File: src/rtl/hazard_forward_unit.sv
// Operand forwarding, load-use detection and a long-latency write scoreboard for the EX stage.
// Define HAZARD_STATS_EN to add saturating stall-cycle and forward-event counters.
module hazard_forward_unit #(
    parameter int NUM_SRC        = 2,
    parameter int NUM_FWD_STAGES = 2,
    parameter int NUM_REGS       = 32,
    parameter int MAX_LONG       = 4,
    parameter int SEL_W          = $clog2(NUM_FWD_STAGES + 1),
    localparam int RW            = $clog2(NUM_REGS),
    localparam int CW            = $clog2(MAX_LONG + 1)
) (
    input  logic                              clk,
    input  logic                              rst,
    input  logic [NUM_SRC-1:0][RW-1:0]        ex_rs,
    input  logic [NUM_SRC-1:0]                ex_rs_used,
    input  logic [NUM_FWD_STAGES-1:0][RW-1:0] stage_rd,
    input  logic [NUM_FWD_STAGES-1:0]         stage_wen,
    input  logic                              id_valid,
    input  logic [NUM_SRC-1:0][RW-1:0]        id_rs,
    input  logic [NUM_SRC-1:0]                id_rs_used,
    input  logic                              ex_is_load,
    input  logic [RW-1:0]                     ex_rd,
    input  logic                              issue_long,
    input  logic [RW-1:0]                     issue_rd,
    input  logic                              long_done,
    input  logic [RW-1:0]                     long_done_rd,
    input  logic                              flush,
    output logic [NUM_SRC-1:0][SEL_W-1:0]     fwd_sel,
    output logic                              stall,
    output logic [NUM_REGS-1:0]               sb_busy,
    output logic [CW-1:0]                     long_count
`ifdef HAZARD_STATS_EN
    ,
    output logic [31:0]                       stat_stall_cycles,
    output logic [31:0]                       stat_fwd_events
`endif
);

    logic any_blocked;
    logic waw_hazard;
    logic cap_hazard;
    logic accept;
    logic done_valid;

    // Walk from the farthest stage inward so the nearest matching stage overwrites.
    always_comb begin
        for (int i = 0; i < NUM_SRC; i++) begin
            fwd_sel[i] = '0;
            for (int k = NUM_FWD_STAGES - 1; k >= 0; k--) begin
                if (ex_rs_used[i] && stage_wen[k] && (stage_rd[k] != '0) &&
                    (stage_rd[k] == ex_rs[i])) begin
                    fwd_sel[i] = SEL_W'(k + 1);
                end
            end
            if (rst) begin
                fwd_sel[i] = '0;
            end
        end
    end

    // A completing long op bypasses onto the MEM/WB path, so its rd is not blocking this cycle.
    always_comb begin
        any_blocked = 1'b0;
        for (int i = 0; i < NUM_SRC; i++) begin
            if (id_rs_used[i] && (id_rs[i] != '0)) begin
                if (ex_is_load && (ex_rd == id_rs[i])) begin
                    any_blocked = 1'b1;
                end
                if (sb_busy[id_rs[i]] && !(long_done && (long_done_rd == id_rs[i]))) begin
                    any_blocked = 1'b1;
                end
            end
        end
    end

    assign waw_hazard = issue_long && (issue_rd != '0) && sb_busy[issue_rd] &&
                        !(long_done && (long_done_rd == issue_rd));
    assign cap_hazard = issue_long && (long_count == CW'(MAX_LONG)) && !long_done;
    assign stall      = !rst && id_valid && !flush && (any_blocked || waw_hazard || cap_hazard);
    assign accept     = id_valid && issue_long && !stall && !flush;

    // Long ops with rd=0 never mark a busy bit, so their completion is recognised by rd alone.
    assign done_valid = long_done && ((long_done_rd == '0) || sb_busy[long_done_rd]);

    always_ff @(posedge clk) begin
        if (rst) begin
            sb_busy    <= '0;
            long_count <= '0;
        end else begin
            if (long_done) begin
                sb_busy[long_done_rd] <= 1'b0;
            end
            // Placed after the clear so a same-register set and clear leaves the bit set.
            if (accept && (issue_rd != '0)) begin
                sb_busy[issue_rd] <= 1'b1;
            end
            case ({accept, done_valid})
                2'b10: if (long_count != CW'(MAX_LONG)) long_count <= long_count + 1'b1;
                2'b01: if (long_count != '0) long_count <= long_count - 1'b1;
                default: ;
            endcase
        end
    end

`ifdef HAZARD_STATS_EN
    always_ff @(posedge clk) begin
        if (rst) begin
            stat_stall_cycles <= '0;
            stat_fwd_events   <= '0;
        end else begin
            if (stall && (stat_stall_cycles != '1)) begin
                stat_stall_cycles <= stat_stall_cycles + 1'b1;
            end
            if ((|fwd_sel) && (stat_fwd_events != '1)) begin
                stat_fwd_events <= stat_fwd_events + 1'b1;
            end
        end
    end
`endif

endmodule

File: config.mk
export PLATFORM = asap7
export DESIGN_NAME = hazard_forward_unit
export DESIGN_NICKNAME = d
export VERILOG_FILES = /design/src/rtl/hazard_forward_unit.sv
export SDC_FILE = /design/constraint.sdc
export NUM_CORES = 1
export LEC_CHECK = 0
export BUFFER_PORTS_ARGS = -buffer_cell BUFx2_ASAP7_75t_R
export CORE_AREA = 1.5 1.5 11.6 11.8
export CORNER = TC
export CTS_CLUSTER_DIAMETER = 10
export DETAILED_ROUTE_END_ITERATION = 10
export DIE_AREA = 0 0 13.1 13.3
export PLACE_DENSITY_LB_ADDON = 0.1
export SLEW_MARGIN = 30
export SYNTH_ARGS = -nofsm -noshare
export SYNTH_HDL_FRONTEND = slang
export SYNTH_SLANG_ARGS = --single-unit
File: constraint.sdc
# times in ps, capacitances in fF
create_clock -name clk -period 1230 [get_ports clk]
set_input_delay 369 -clock clk [delete_from_list [all_inputs] [get_ports clk]]
set_output_delay 369 -clock clk [all_outputs]
set_load 0.5 [all_outputs]
File: asap7_excerpts/config.mk
# Some lines of asap7/config.mk
# The design's config.mk overrides what is set with ?=.
export DONT_USE_CELLS          = *x1p*_ASAP7* *xp*_ASAP7*
export DONT_USE_CELLS          += SDF* ICG*
export IO_PLACER_H             ?= M4
export IO_PLACER_V             ?= M5
export MIN_ROUTING_LAYER       ?= M2
export MIN_CLK_ROUTING_LAYER   ?= M4
export MAX_ROUTING_LAYER       ?= M7
File: asap7_excerpts/tech.lef
# Some lines of asap7/lef/asap7_tech_1x_201209.lef
LAYER M1
  TYPE ROUTING ;
  DIRECTION VERTICAL ;
  PITCH 0.036 ;
  WIDTH 0.018 ;
END M1
LAYER M2
  TYPE ROUTING ;
  DIRECTION HORIZONTAL ;
  WIDTH 0.018 ;
  PITCH 0.045 0.036 ;
END M2
LAYER M3
  TYPE ROUTING ;
  DIRECTION VERTICAL ;
  PITCH 0.036 ;
  WIDTH 0.018 ;
END M3
LAYER M4
  TYPE ROUTING ;
  DIRECTION HORIZONTAL ;
  PITCH 0.048 ;
  WIDTH 0.024 ;
END M4
LAYER M5
  TYPE ROUTING ;
  DIRECTION VERTICAL ;
  PITCH 0.048 ;
  WIDTH 0.024 ;
END M5
LAYER M6
  TYPE ROUTING ;
  DIRECTION HORIZONTAL ;
  PITCH 0.064 ;
  WIDTH 0.032 ;
END M6
LAYER M7
  TYPE ROUTING ;
  DIRECTION VERTICAL ;
  PITCH 0.064 ;
  WIDTH 0.032 ;
  TYPE ROUTING ;
  DIRECTION VERTICAL ;
END M7
# Some lines of asap7/lef/asap7sc7p5t_28_R_1x_220121a.lef
SITE asap7sc7p5t
  CLASS CORE ;
  SIZE 0.054 BY 0.270 ;
END asap7sc7p5t
File: asap7_excerpts/setRC.tcl
# Some lines of asap7/setRC.tcl
# Resistance in kohm and capacitance in fF, per um of wire. Final timing uses extracted values instead.
set_layer_rc -layer M2 -resistance 4.62311E-02 -capacitance 1.84542E-01
set_layer_rc -layer M3 -resistance 3.63251E-02 -capacitance 1.53955E-01
set_layer_rc -layer M4 -resistance 2.03083E-02 -capacitance 1.89434E-01
set_layer_rc -layer M5 -resistance 1.93005E-02 -capacitance 1.71593E-01
set_layer_rc -layer M6 -resistance 1.18619E-02 -capacitance 1.76146E-01
set_layer_rc -layer M7 -resistance 1.25311E-02 -capacitance 1.47030E-01
set_wire_rc -signal -resistance 3.23151E-02 -capacitance 1.73323E-01
set_wire_rc -clock -resistance 5.13971E-02 -capacitance 1.44549E-01
File: asap7_excerpts/cells.lib
/* An excerpt, not the whole library; the values are those that the flow read. It holds, for a
   selection of cell families, the type with the most total area after synthesis (run 1). Some cells
   of the worst setup path after synthesis (run 1) are included. Delay tables are given for some
   arcs of that path, cut to the rows and columns near its slews and loads. Where several tables fit
   an arc's edges, the slowest sets its delay; tables that set no delay on this path are left out.
   Units and nominal conditions, the same in each file, are given once. Everything else is left out.
   */
/* asap7/lib/NLDM/asap7sc7p5t_AO_RVT_TT_nldm_211120.lib.gz */
library (asap7sc7p5t_AO_RVT_TT_nldm_211120) {
  delay_model : table_lookup;
  capacitive_load_unit (1,ff);
  leakage_power_unit : "1pW";
  time_unit : "1ps";
  voltage_unit : "1V";
  input_threshold_pct_fall : 50;
  input_threshold_pct_rise : 50;
  nom_temperature : 25;
  nom_voltage : 0.7;
  output_threshold_pct_fall : 50;
  output_threshold_pct_rise : 50;
  slew_lower_threshold_pct_fall : 10;
  slew_lower_threshold_pct_rise : 10;
  slew_upper_threshold_pct_fall : 90;
  slew_upper_threshold_pct_rise : 90;
  operating_conditions (PVT_0P7V_25C) {
    process : 1;
    temperature : 25;
    voltage : 0.7;
  }
  cell (AO21x1_ASAP7_75t_R) {
    area : 0.08748;
    leakage_power () {
      value : 121.333;
    }
    pin (Y) {
      direction : output;
      function : "(A1 * A2) + (B)";
    }
    pin (A1) {
      direction : input;
      capacitance : 0.556025;
    }
    pin (A2) {
      direction : input;
      capacitance : 0.57002;
    }
    pin (B) {
      direction : input;
      capacitance : 0.570737;
    }
  }
}
/* asap7/lib/NLDM/asap7sc7p5t_INVBUF_RVT_TT_nldm_220122.lib.gz */
library (asap7sc7p5t_INVBUF_RVT_TT_nldm_211120) {
  lu_table_template (delay_template_7x7_x1) {
    variable_1 : input_net_transition;
    variable_2 : total_output_net_capacitance;
  }
  cell (BUFx2_ASAP7_75t_R) {
    area : 0.0729;
    pin (Y) {
      direction : output;
      function : "A";
      timing () {
        related_pin : "A";
        timing_sense : positive_unate;
        timing_type : combinational;
        cell_rise (delay_template_7x7_x1) {
          index_1 ("5, 10");
          index_2 ("2.88, 5.76");
          values ( \
            "20.4947, 26.5415", \
            "22.2233, 28.3809" \
          );
        }
      }
    }
    pin (A) {
      direction : input;
      capacitance : 0.534279;
    }
  }
}
/* asap7/lib/NLDM/asap7sc7p5t_OA_RVT_TT_nldm_211120.lib.gz */
library (asap7sc7p5t_OA_RVT_TT_nldm_211120) {
  lu_table_template (delay_template_7x7_x1) {
    variable_1 : input_net_transition;
    variable_2 : total_output_net_capacitance;
  }
  cell (OA211x2_ASAP7_75t_R) {
    area : 0.11664;
    leakage_power () {
      value : 158.446;
    }
    pin (Y) {
      direction : output;
      function : "(A1 * B * C) + (A2 * B * C)";
      timing () {
        related_pin : "C";
        timing_sense : positive_unate;
        timing_type : combinational;
        when : "(A1 * A2 * B)";
        cell_fall (delay_template_7x7_x1) {
          index_1 ("20, 40");
          index_2 ("1.44, 2.88");
          values ( \
            "42.104, 46.1781", \
            "49.774, 53.8421" \
          );
        }
      }
    }
    pin (A1) {
      direction : input;
      capacitance : 0.488092;
    }
    pin (A2) {
      direction : input;
      capacitance : 0.516908;
    }
    pin (B) {
      direction : input;
      capacitance : 0.393812;
    }
    pin (C) {
      direction : input;
      capacitance : 0.404454;
    }
  }
}
/* asap7/lib/NLDM/asap7sc7p5t_SEQ_RVT_TT_nldm_220123.lib */
library (asap7sc7p5t_SEQ_RVT_TT_nldm_220123) {
  cell (DFFHQNx1_ASAP7_75t_R) {
    area : 0.2916;
    leakage_power () {
      value : 229.737;
    }
    pin (QN) {
      direction : output;
      function : "IQN";
    }
    pin (CLK) {
      direction : input;
      capacitance : 0.474736;
    }
    pin (D) {
      direction : input;
      capacitance : 0.558822;
    }
    ff (IQN,IQNN) {
      clocked_on : "CLK";
      next_state : "!D";
    }
  }
}
/* asap7/lib/NLDM/asap7sc7p5t_SIMPLE_RVT_TT_nldm_211120.lib.gz */
library (asap7sc7p5t_SIMPLE_RVT_TT_nldm_211120) {
  lu_table_template (delay_template_7x7_x1) {
    variable_1 : input_net_transition;
    variable_2 : total_output_net_capacitance;
  }
  cell (NOR2x1_ASAP7_75t_R) {
    area : 0.08748;
    pin (Y) {
      direction : output;
      function : "(!A * !B)";
      timing () {
        related_pin : "A";
        timing_sense : negative_unate;
        timing_type : combinational;
        cell_rise (delay_template_7x7_x1) {
          index_1 ("10, 20, 40");
          index_2 ("0.72, 1.44");
          values ( \
            "11.0345, 13.9278", \
            "13.4771, 16.6966", \
            "16.7342, 20.6124" \
          );
        }
      }
    }
    pin (A) {
      direction : input;
      capacitance : 1.00136;
    }
    pin (B) {
      direction : input;
      capacitance : 1.01718;
    }
  }
  cell (OR4x1_ASAP7_75t_R) {
    area : 0.10206;
    pin (Y) {
      direction : output;
      function : "(A) + (B) + (C) + (D)";
      timing () {
        related_pin : "B";
        timing_sense : positive_unate;
        timing_type : combinational;
        cell_rise (delay_template_7x7_x1) {
          index_1 ("10, 20");
          index_2 ("0.72, 1.44, 2.88");
          values ( \
            "15.7443, 18.8111, 24.6491", \
            "18.8285, 21.9041, 27.7603" \
          );
        }
      }
    }
    pin (A) {
      direction : input;
      capacitance : 0.596175;
    }
    pin (B) {
      direction : input;
      capacitance : 0.551855;
    }
    pin (C) {
      direction : input;
      capacitance : 0.547777;
    }
    pin (D) {
      direction : input;
      capacitance : 0.567232;
    }
  }
}
# The excerpt's cells in the synthesized netlist (run 1)
# synth_cell_usage
cell,count,total_area_um2
DFFHQNx1,35,10.206
AO21x1,61,5.336
OA211x2,43,5.016
OR4x1,25,2.552
BUFx2,27,1.968
NOR2x1,14,1.225
other types (27),339,33.578
total,544,59.880

# Slew, load and delay along the worst setup path after synthesis (run 1)
# Ideal clock, no wire load.
# synth_launch
path_kind,input to output
input_arrival_ps,369.0
# synth_arcs
cell,arc,edge_in_out,input_transition_ps,fanout,load_cap_fF,arc_delay_ps
BUFx2,A to Y,rise to rise,0.0,10,5.69,24.6
INVx2,A to Y,rise to fall,28.6,9,4.57,18.3
OA211x2,C to Y,fall to fall,21.2,1,0.55,40.0
OA21x2,A1 to Y,fall to fall,12.5,1,0.55,23.6
OR4x1,B to Y,fall to fall,8.4,1,1.00,36.6
NOR2x1,A to Y,fall to rise,16.1,1,0.54,11.7
OR4x1,B to Y,rise to rise,10.5,1,1.25,18.2
OAI21x1,B to Y,rise to fall,14.7,2,1.55,13.7
NOR2x1,A to Y,fall to rise,16.3,1,0.89,13.3
AOI211x1,A2 to Y,rise to fall,14.6,1,0.50,16.5
# synth_path_end
arrival_time_ps,585.5
required_time_ps,861.0
path_slack_ps,275.5

==> results.sh, run 1 <==
export IMPL_hp_class="flop to flop"
export IMPL_whs_path_depth=2
export IMPL_critPathKind="input port to output pin"
export IMPL_pwr_share_clk=0.245
export IMPL_syn_cell_area_um2=59.88
export IMPL_post_cts_repair_setup_buffers=0
export IMPL_final_util=0.6651
export IMPL_dieHeight_um=13.30
export IMPL_p_int_w=0.00005877
export IMPL_placed_cells=676
export IMPL_viasPerCell=8.104
export IMPL_slew_headroom=0.4282
export IMPL_grt_max_degree=46
export IMPL_p_per_area_nw_per_um2=1330
export IMPL_final_cell_mix="BUFx2, AO21x1, INVx1, NAND2x1, OA211x2"
export IMPL_ant_nets=0
export IMPL_layout_drive_gt1_share=0.4000
export IMPL_comb_power_share=0.370
export IMPL_wirelength_mm=1.672
export IMPL_cts_hold_fix_buffers=0
export IMPL_outcome="finished clean"
export IMPL_end_kind="output pin"
export IMPL_dr_first_iter_drc_count=178
export IMPL_routedWlPerCell_um=2.444
export IMPL_area_growth_pct=11.44
export IMPL_required_ps=861
export IMPL_tns_ps=0
export IMPL_drc=0
export IMPL_switching_share=0.3372
export IMPL_synthFlopType="DFFHQNx1"
export IMPL_cts_root_buf="BUFx2"
export IMPL_ys_warn_count=1
export IMPL_die_area_um2=174.2
export IMPL_cts_tree="built"
export IMPL_diodes=0
export IMPL_io_pins=98
export IMPL_hold_viol_final=0
export IMPL_layout_nets=667
export IMPL_finalWorstSetupSlack_ps=157.3
export IMPL_min_period_over_period=0.8721
export IMPL_initial_utilization=0.5968
export IMPL_place_ws_ps=167.9
export IMPL_fin_skew_ps=6.593
export IMPL_path_clk_slew_ps=36
export IMPL_cts_sinks=35
export IMPL_fmax_ghz=0.9322
export IMPL_crit_fanout=26
export IMPL_p_switching_w=0.00002992
export IMPL_cts_path_max_buffers=2
export IMPL_syn_inst=544
export IMPL_rows=37
export IMPL_hp_start="sb_busy[30]"
export IMPL_grt_pass1_wl_mm=2.544
export IMPL_grt_overflow=0
export IMPL_cts_buffers=5
export IMPL_worstPathArrival_ps=704
export IMPL_r2r_start="sb_busy[18]"
export IMPL_maxCapViolations=0
export IMPL_worst_r2r_cell_count=10
export IMPL_r2r_slack_ps=764
export IMPL_rr_endpoint="sb_busy[27]"
export IMPL_synth_cell_types=33
export IMPL_grt_pass1_vias=4979
export IMPL_ys_seq_elements=35
export IMPL_die_width_um=13.10
export IMPL_grt_util_all_layers=0.1127
export IMPL_syn_nets=602
export IMPL_syn_area_per_cell_um2=0.1101
export IMPL_async_reset_ff_frac=0
export IMPL_p_seq_frac=0.386
export IMPL_vias=5543
export IMPL_gp_congestion=0.6225
export IMPL_finalInstanceArea_um2=66.73
export IMPL_cp_start_kind="input port"
export IMPL_rsz0062_at_grt="no"
export IMPL_placed_area_um2=65.97
export IMPL_worst_pin_slew_ps=183.0
export IMPL_dpl_hpwl_mm=1.298
export IMPL_finalSetupViolations=0
export IMPL_cts_resized=0
export IMPL_maxSlewViolCount=0
export IMPL_yosysSeqAreaShare=0.1704
export IMPL_ir_drop_mv=0.6044
export IMPL_clk_latency_ps=55
export IMPL_stdcell_count=684
export IMPL_portBuffers=97
export IMPL_layout_commonest_cell="BUFx2"
export IMPL_worstHoldEndpoint="sb_busy[30]"
export IMPL_htree_levels=2
export IMPL_firstDrtPassIters=3
export IMPL_p_leak_nw=57.89
export IMPL_core_um2=100.3
export IMPL_fin_crit_ps=1073
stage by stage:
stage               hold slack [ps]   power (W)
finish                        70.25  0.00008876
global route                  74.00  0.00009036
CTS                           69.84  0.00008801
detailed placement            70.45  0.00006821
global placement              69.55  0.00006779
floorplan                     66.34  0.00006230
layer usage:
layer	track usage	part of all wire	routed length, µm
M3	0.2229	0.47	783
M2	0.2596	0.35	581
M4	0.03395	0.14	230
M6	0	0	0
M5	0.03170	0.046	77
M7	0	0	0
registers in the layout (all words and copies together), names as in the netlist:
name and count:
long_count 3, sb_busy 32
final cells by class:
cell class	count	area (µm²)
Multi-Input combinational cell	404	43.54
Fill cell	607	33.61
Sequential cell	35	10.21
Timing Repair Buffer	98	7.159
Inverter	65	2.916
Tap cell	74	2.158
Clock buffer	7	0.6853
Clock inverter	1	0.07290
worst max-delay path, cell delays in order:
cell,delay [ps]
BUFx2,45
INVx2,62
AO21x1,32
OR3x1,16
AND4x1,30
AND5x1,42
AO21x1,24
AOI21x1,16
NOR2x1,13
AOI211x1,17
BUFx2,27
synth_stat cells, types with 2 or more instances:
library cell | number | area [µm²]
AO21x1 | 61 | 5.336
INVx1 | 60 | 2.624
NAND2x1 | 44 | 3.849
OA211x2 | 43 | 5.016
OR3x1 | 38 | 3.324
DFFHQNx1 | 35 | 10.21
AND2x2 | 27 | 2.362
BUFx2 | 27 | 1.968
OR4x1 | 25 | 2.552
OAI22x1 | 21 | 3.062
XNOR2x2 | 21 | 3.368
XOR2x2 | 18 | 2.887
AND3x1 | 17 | 1.487
OA21x2 | 16 | 1.633
NOR2x1 | 14 | 1.225
AOI21x1 | 12 | 1.400
AND4x1 | 11 | 1.123
BUFx3 | 10 | 0.8748
OR2x2 | 6 | 0.5249
INVx2 | 5 | 0.2916
AND5x1 | 4 | 0.4666
AOI211x1 | 4 | 0.6998
AOI22x1 | 4 | 0.5832
OAI21x1 | 4 | 0.4666
OR5x1 | 4 | 0.4666
AO221x1 | 3 | 0.4374
AOI221x1 | 3 | 0.6124
BUFx4f | 2 | 0.2333
worst max-delay path by stage:
stage / start / to
after CTS: issue_rd[1] / stall
after global routing: issue_rd[1] / stall
final: issue_rd[1] / stall
after global placement: issue_rd[1] / stall
after floorplan: id_rs[1] / stall
after detailed placement: issue_rd[1] / stall
power groups by stage:
| stage | registers, W | logic [W] | clock network [W] |
|---|---|---|---|
| floorplan | 0.0000355 | 0.0000268 | 0 |
| global placement | 0.0000358 | 0.0000320 | 0 |
| detailed placement | 0.0000358 | 0.0000324 | 0 |
| CTS | 0.0000342 | 0.0000325 | 0.0000213 |
| global route | 0.0000343 | 0.0000340 | 0.0000221 |
| finish | 0.0000342 | 0.0000328 | 0.0000217 |
kinds of logic after synthesis:
family,count (synthesis),synth area share
XOR/XNOR,39,0.1045
buffers and inverters,105,0.1025
AND/OR/NAND/NOR,191,0.2929
flip-flops,35,0.1704
AO/OA/AOI/OAI,174,0.3297
(Power assumes the default switching activity.)
==> run 2: changes to the inputs <==
Settings changed: BUFFER_PORTS_ARGS -buffer_cell BUFx2_ASAP7_75t_R to -buffer_cell BUFx4_ASAP7_75t_R.
==> run 2 against run 1 <==
Non-clock buffer count down 1. Critical path type unchanged. Fmax up 1.2%. Core utilization up 2.7 points. Combinational power up 5%. Worst hold slack better by 0.096 ps. Flip-flop and latch count unchanged. Worst setup slack better by 13 ps. Register-to-register slack better by 3 ps.
==> results.sh, run 2 (synthesis gave the netlist of run 1 again) <==
export IMPL_p_per_area_nw_per_um2=1291
export IMPL_ant_nets=0
export IMPL_hp_class="flop to flop"
export IMPL_crit_fanout=26
export IMPL_dieHeight_um=13.30
export IMPL_die_area_um2=174.2
export IMPL_cts_path_max_buffers=2
export IMPL_largest_reg_flops=32
export IMPL_seq_area_um2=10.21
export IMPL_critPathKind="input port to output pin"
export IMPL_initial_utilization=0.5968
export IMPL_wirelength_mm=1.673
export IMPL_diodes=0
export IMPL_post_cts_repair_setup_buffers=0
export IMPL_slew_headroom=0.5500
export IMPL_final_util=0.6920
export IMPL_layout_nets=666
export IMPL_viasPerCell=8.101
export IMPL_grt_max_degree=47
export IMPL_maxCapViolations=0
export IMPL_fin_crit_ps=1060
export IMPL_die_width_um=13.10
export IMPL_rsz0062_at_grt="no"
export IMPL_routedWlPerCell_um=2.449
export IMPL_whs_path_depth=2
export IMPL_clk_latency_ps=55
export IMPL_gp_congestion=0.6210
export IMPL_required_ps=861
export IMPL_cts_tree="built"
export IMPL_outcome="finished clean"
export IMPL_fin_skew_ps=5.063
export IMPL_finalSetupViolations=0
export IMPL_worstPathArrival_ps=691
export IMPL_end_kind="output pin"
export IMPL_dr_first_iter_drc_count=162
export IMPL_cts_buffers=5
export IMPL_final_cell_mix="BUFx4, AO21x1, INVx1, NAND2x1, OA211x2"
export IMPL_worst_pin_slew_ps=144.0
export IMPL_min_period_over_period=0.8617
export IMPL_largestRegisters="sb_busy: 32 flops, long_count: 3 flops"
export IMPL_core_um2=100.3
export IMPL_finalInstanceArea_um2=69.43
export IMPL_maxSlewViolCount=0
export IMPL_rows=37
export IMPL_placed_area_um2=68.72
export IMPL_tns_ps=0
export IMPL_worst_r2r_cell_count=10
export IMPL_firstDrtPassIters=4
export IMPL_cts_hold_fix_buffers=0
export IMPL_cts_root_buf="BUFx2"
export IMPL_largest_register="sb_busy"
export IMPL_io_pins=98
export IMPL_area_growth_pct=15.95
export IMPL_cts_resized=0
export IMPL_hold_viol_final=0
export IMPL_path_clk_slew_ps=33
export IMPL_portBuffers=97
export IMPL_multiInputGateArea_um2=43.54
export IMPL_dpl_hpwl_mm=1.293
export IMPL_htree_levels=2
export IMPL_ir_drop_mv=0.5757
export IMPL_place_ws_ps=182.7
export IMPL_fmax_ghz=0.9435
export IMPL_cts_sinks=35
export IMPL_grt_util_all_layers=0.1138
export IMPL_grt_pass1_wl_mm=2.571
export IMPL_grt_pass1_vias=4919
export IMPL_cp_start_kind="input port"
export IMPL_layout_commonest_cell="BUFx4"
export IMPL_p_leak_nw=64.50
export IMPL_layout_drive_gt1_share=0.3990
export IMPL_grt_overflow=0
export IMPL_vias=5533
export IMPL_nFillCells=580
export IMPL_drc=0
export IMPL_finalWorstSetupSlack_ps=170.1
[run 2: per-stage QoR]
step / total power, W / instances / hold slack, ps
2_1_floorplan: 0.00006230 / 544 / 66.34
3_3_place_gp: 0.00006959 / 675 / 69.80
3_5_place_dp: 0.00006991 / 675 / 70.96
4_1_cts: 0.00008896 / 683 / 70.69
5_1_grt: 0.00009154 / 683 / 73.07
6_report: 0.00008960 / 683 / 70.34
[run 2: routing by layer]
layer	GRT usage	vias to the layer above	routed length, µm
M1	-	2070	-
M2	0.2718	2920	576
M3	0.2221	461	803
M4	0.03023	82	226
M5	0.02985	0	67
M6	0	0	0
M7	0	-	0
[run 2: final cells by class]
class / count / area share
clock buffers: 8 / 0.01029
inverters: 65 / 0.04200
multi-input cells: 404 / 0.6270
flip-flops and latches: 35 / 0.1470
well taps: 74 / 0.03108
repair buffers: 97 / 0.1426
[run 2: where the power goes]
group	switching, W	internal [W]	leakage, nW
clock network	0.0000117	0.00000908	0.784
logic	0.0000170	0.0000175	56.1
registers	0.000000491	0.0000338	7.66
total	0.0000292	0.0000603	64.5
[run 2: final timing paths]
kind / startpoint / end / slack [ps]
hold / removal: sb_busy[12] / sb_busy[12] / 70
hold reg to reg: sb_busy[12] / sb_busy[12] / 70
setup reg to reg: sb_busy[18] / sb_busy[27] / 767
setup / recovery: issue_rd[1] / stall / 170
[run 2: worst max-delay path: stages]
cell	delay, ps
BUFx4	37
INVx2	50
AO21x1	33
OR3x1	17
AND4x1	31
AND5x1	42
AO21x1	23
AOI21x1	15
NOR2x1	13
AOI211x1	18
BUFx4	34
==> run 3: changes to the inputs <==
Settings changed: CTS_BUF_LIST from default to BUFx16f_ASAP7_75t_R.
Clock period 1230 ps to 1225 ps, I/O delays scaled along.
==> run 3 against run 2 <==
Via count barely moved. Largest cell class unchanged. Sequential power rose by 3%. Core utilization increased by 1.0 points. Sequential share of layout area is 0.22 points lower. Total power rose by 26%. Routed wire length increased by 0.12%. Register-to-register slack is essentially flat. Highest routed layer unchanged. Global-route usage shrank 0.11 points. Combinational power hardly changed. Largest power group is now the clock network. Worst setup slack worse by 1.2 ps.
==> results.sh, run 3 (synthesis gave the netlist of run 1 again) <==
export IMPL_worstPathArrival_ps=689
export IMPL_core_um2=100.3
export IMPL_r2r_slack_ps=767
export IMPL_drc=0
export IMPL_outcome="finished clean"
export IMPL_wl_m3_um=802
export IMPL_cts_path_max_buffers=2
export IMPL_grt_max_degree=47
export IMPL_vias=5535
export IMPL_seq_area_um2=10.21
export IMPL_firstDrtPassIters=4
export IMPL_hold_viol_final=0
export IMPL_power_w=0.0001131
export IMPL_worst_pin_slew_ps=149.4
export IMPL_cp_start_kind="input port"
export IMPL_grt_overflow=0
export IMPL_wl_m2_um=576
export IMPL_nFillCells=580
export IMPL_m4_wirelength_um=232
export IMPL_ir_drop_mv=1.129
export IMPL_initial_utilization=0.5968
export IMPL_comb_power_share=0.306
export IMPL_end_kind="output pin"
export IMPL_multiInputGateArea_um2=43.54
export IMPL_layout_drive_gt1_share=0.3957
export IMPL_pwr_share_clk=0.383
export IMPL_place_ws_ps=180.9
export IMPL_gp_congestion=0.6204
export IMPL_die_width_um=13.10
export IMPL_grt_util_all_layers=0.1127
export IMPL_die_area_um2=174.2
export IMPL_rows=37
export IMPL_fin_skew_ps=2.714
export IMPL_fin_hold_ws_ps=70.92
export IMPL_maxSlewViolCount=0
export IMPL_cts_root_buf="BUFx16f"
export IMPL_viasPerCell=8.104
export IMPL_finalInstanceArea_um2=70.47
export IMPL_routedWlPerCell_um=2.452
export IMPL_grt_pass1_wl_mm=2.549
export IMPL_rsz0062_at_grt="no"
export IMPL_finalWorstSetupSlack_ps=168.9
export IMPL_p_leak_nw=66.37
export IMPL_layout_commonest_cell="BUFx4"
export IMPL_dieHeight_um=13.30
export IMPL_dr_first_iter_drc_count=149
export IMPL_finalSetupViolations=0
export IMPL_portBuffers=97
export IMPL_p_switching_w=0.00003220
export IMPL_hp_class="flop to flop"
export IMPL_slew_headroom=0.5330
export IMPL_p_seq_frac=0.311
export IMPL_area_growth_pct=17.68
export IMPL_cts_hold_fix_buffers=0
export IMPL_largest_register="sb_busy"
export IMPL_crit_start="issue_rd[1]"
export IMPL_post_cts_repair_setup_buffers=0
export IMPL_cts_sinks=35
export IMPL_wirelength_mm=1.675
export IMPL_largestRegisters="sb_busy: 32 flops, long_count: 3 flops"
export IMPL_fmax_ghz=0.9469
export IMPL_layout_nets=666
export IMPL_diodes=0
export IMPL_r2r_start="sb_busy[18]"
export IMPL_crit_fanout=26
export IMPL_io_pins=98
export IMPL_critPathKind="input port to output pin"
export IMPL_cts_tree="built"
export IMPL_fin_crit_ps=1056
export IMPL_htree_levels=2
export IMPL_p_int_w=0.00008082
export IMPL_required_ps=858
export IMPL_switching_share=0.2847
export IMPL_path_clk_slew_ps=10
export IMPL_tns_ps=0
export IMPL_p_per_area_nw_per_um2=1605
export IMPL_dpl_hpwl_mm=1.290
export IMPL_largest_reg_flops=32
export IMPL_maxCapViolations=0
export IMPL_clk_latency_ps=41
export IMPL_cts_buffers=5
export IMPL_hp_start="sb_busy[30]"
export IMPL_final_cell_mix="BUFx4, INVx1, AO21x1, NAND2x1, OA211x2"
export IMPL_ant_nets=0
export IMPL_min_period_over_period=0.8621
export IMPL_grt_pass1_vias=4914
export IMPL_cts_resized=0
export IMPL_placed_area_um2=68.72
[run 3: path summary, 6_finish.rpt]
kind                       to  depth (start not counted)
hold / removal    sb_busy[30]                          2
setup reg to reg  sb_busy[27]                         10
setup / recovery        stall                         11
hold reg to reg   sb_busy[30]                          2
[run 3: area by class of cell]
cell class                 instances  share of cell area
multi-input combinational        404              0.6178
sequential                        35              0.1448
timing repair buffer              97              0.1405
inverter                          65             0.04138
tap                               74             0.03062
clock buffer                       5             0.02276
clock inverter                     3            0.002069
[run 3: metal layers]
layer,up-vias,share of wire,track usage
M7,-,0,0
M6,0,0,0
M5,0,0.038,0.02753
M4,70,0.14,0.03720
M3,490,0.48,0.2233
M2,2905,0.34,0.2604
M1,2070,-,-
[run 3: per-stage QoR]
stage,util,cells
2_1_floorplan,-,544
3_3_place_gp,0.6848,675
3_5_place_dp,0.6848,675
4_1_cts,0.7023,683
5_1_grt,0.7023,683
6_report,0.7023,683
[run 3: critical path, stage by stage]
cell and delay [ps]:
BUFx4 38, INVx2 49, AO21x1 32, OR3x1 16
AND4x1 30, AND5x1 42, AO21x1 23, AOI21x1 16
NOR2x1 13, AOI211x1 18, BUFx4 34
[run 3: power by group through the flow]
| stage | clock [W] | sequential, W | combinational, W |
|---|---|---|---|
| after floorplan | 0 | 0.0000357 | 0.0000269 |
| after global routing | 0.0000442 | 0.0000352 | 0.0000358 |
| final | 0.0000433 | 0.0000352 | 0.0000346 |
| after global placement | 0 | 0.0000359 | 0.0000339 |
| after detailed placement | 0 | 0.0000359 | 0.0000342 |
| after CTS | 0.0000432 | 0.0000352 | 0.0000343 |
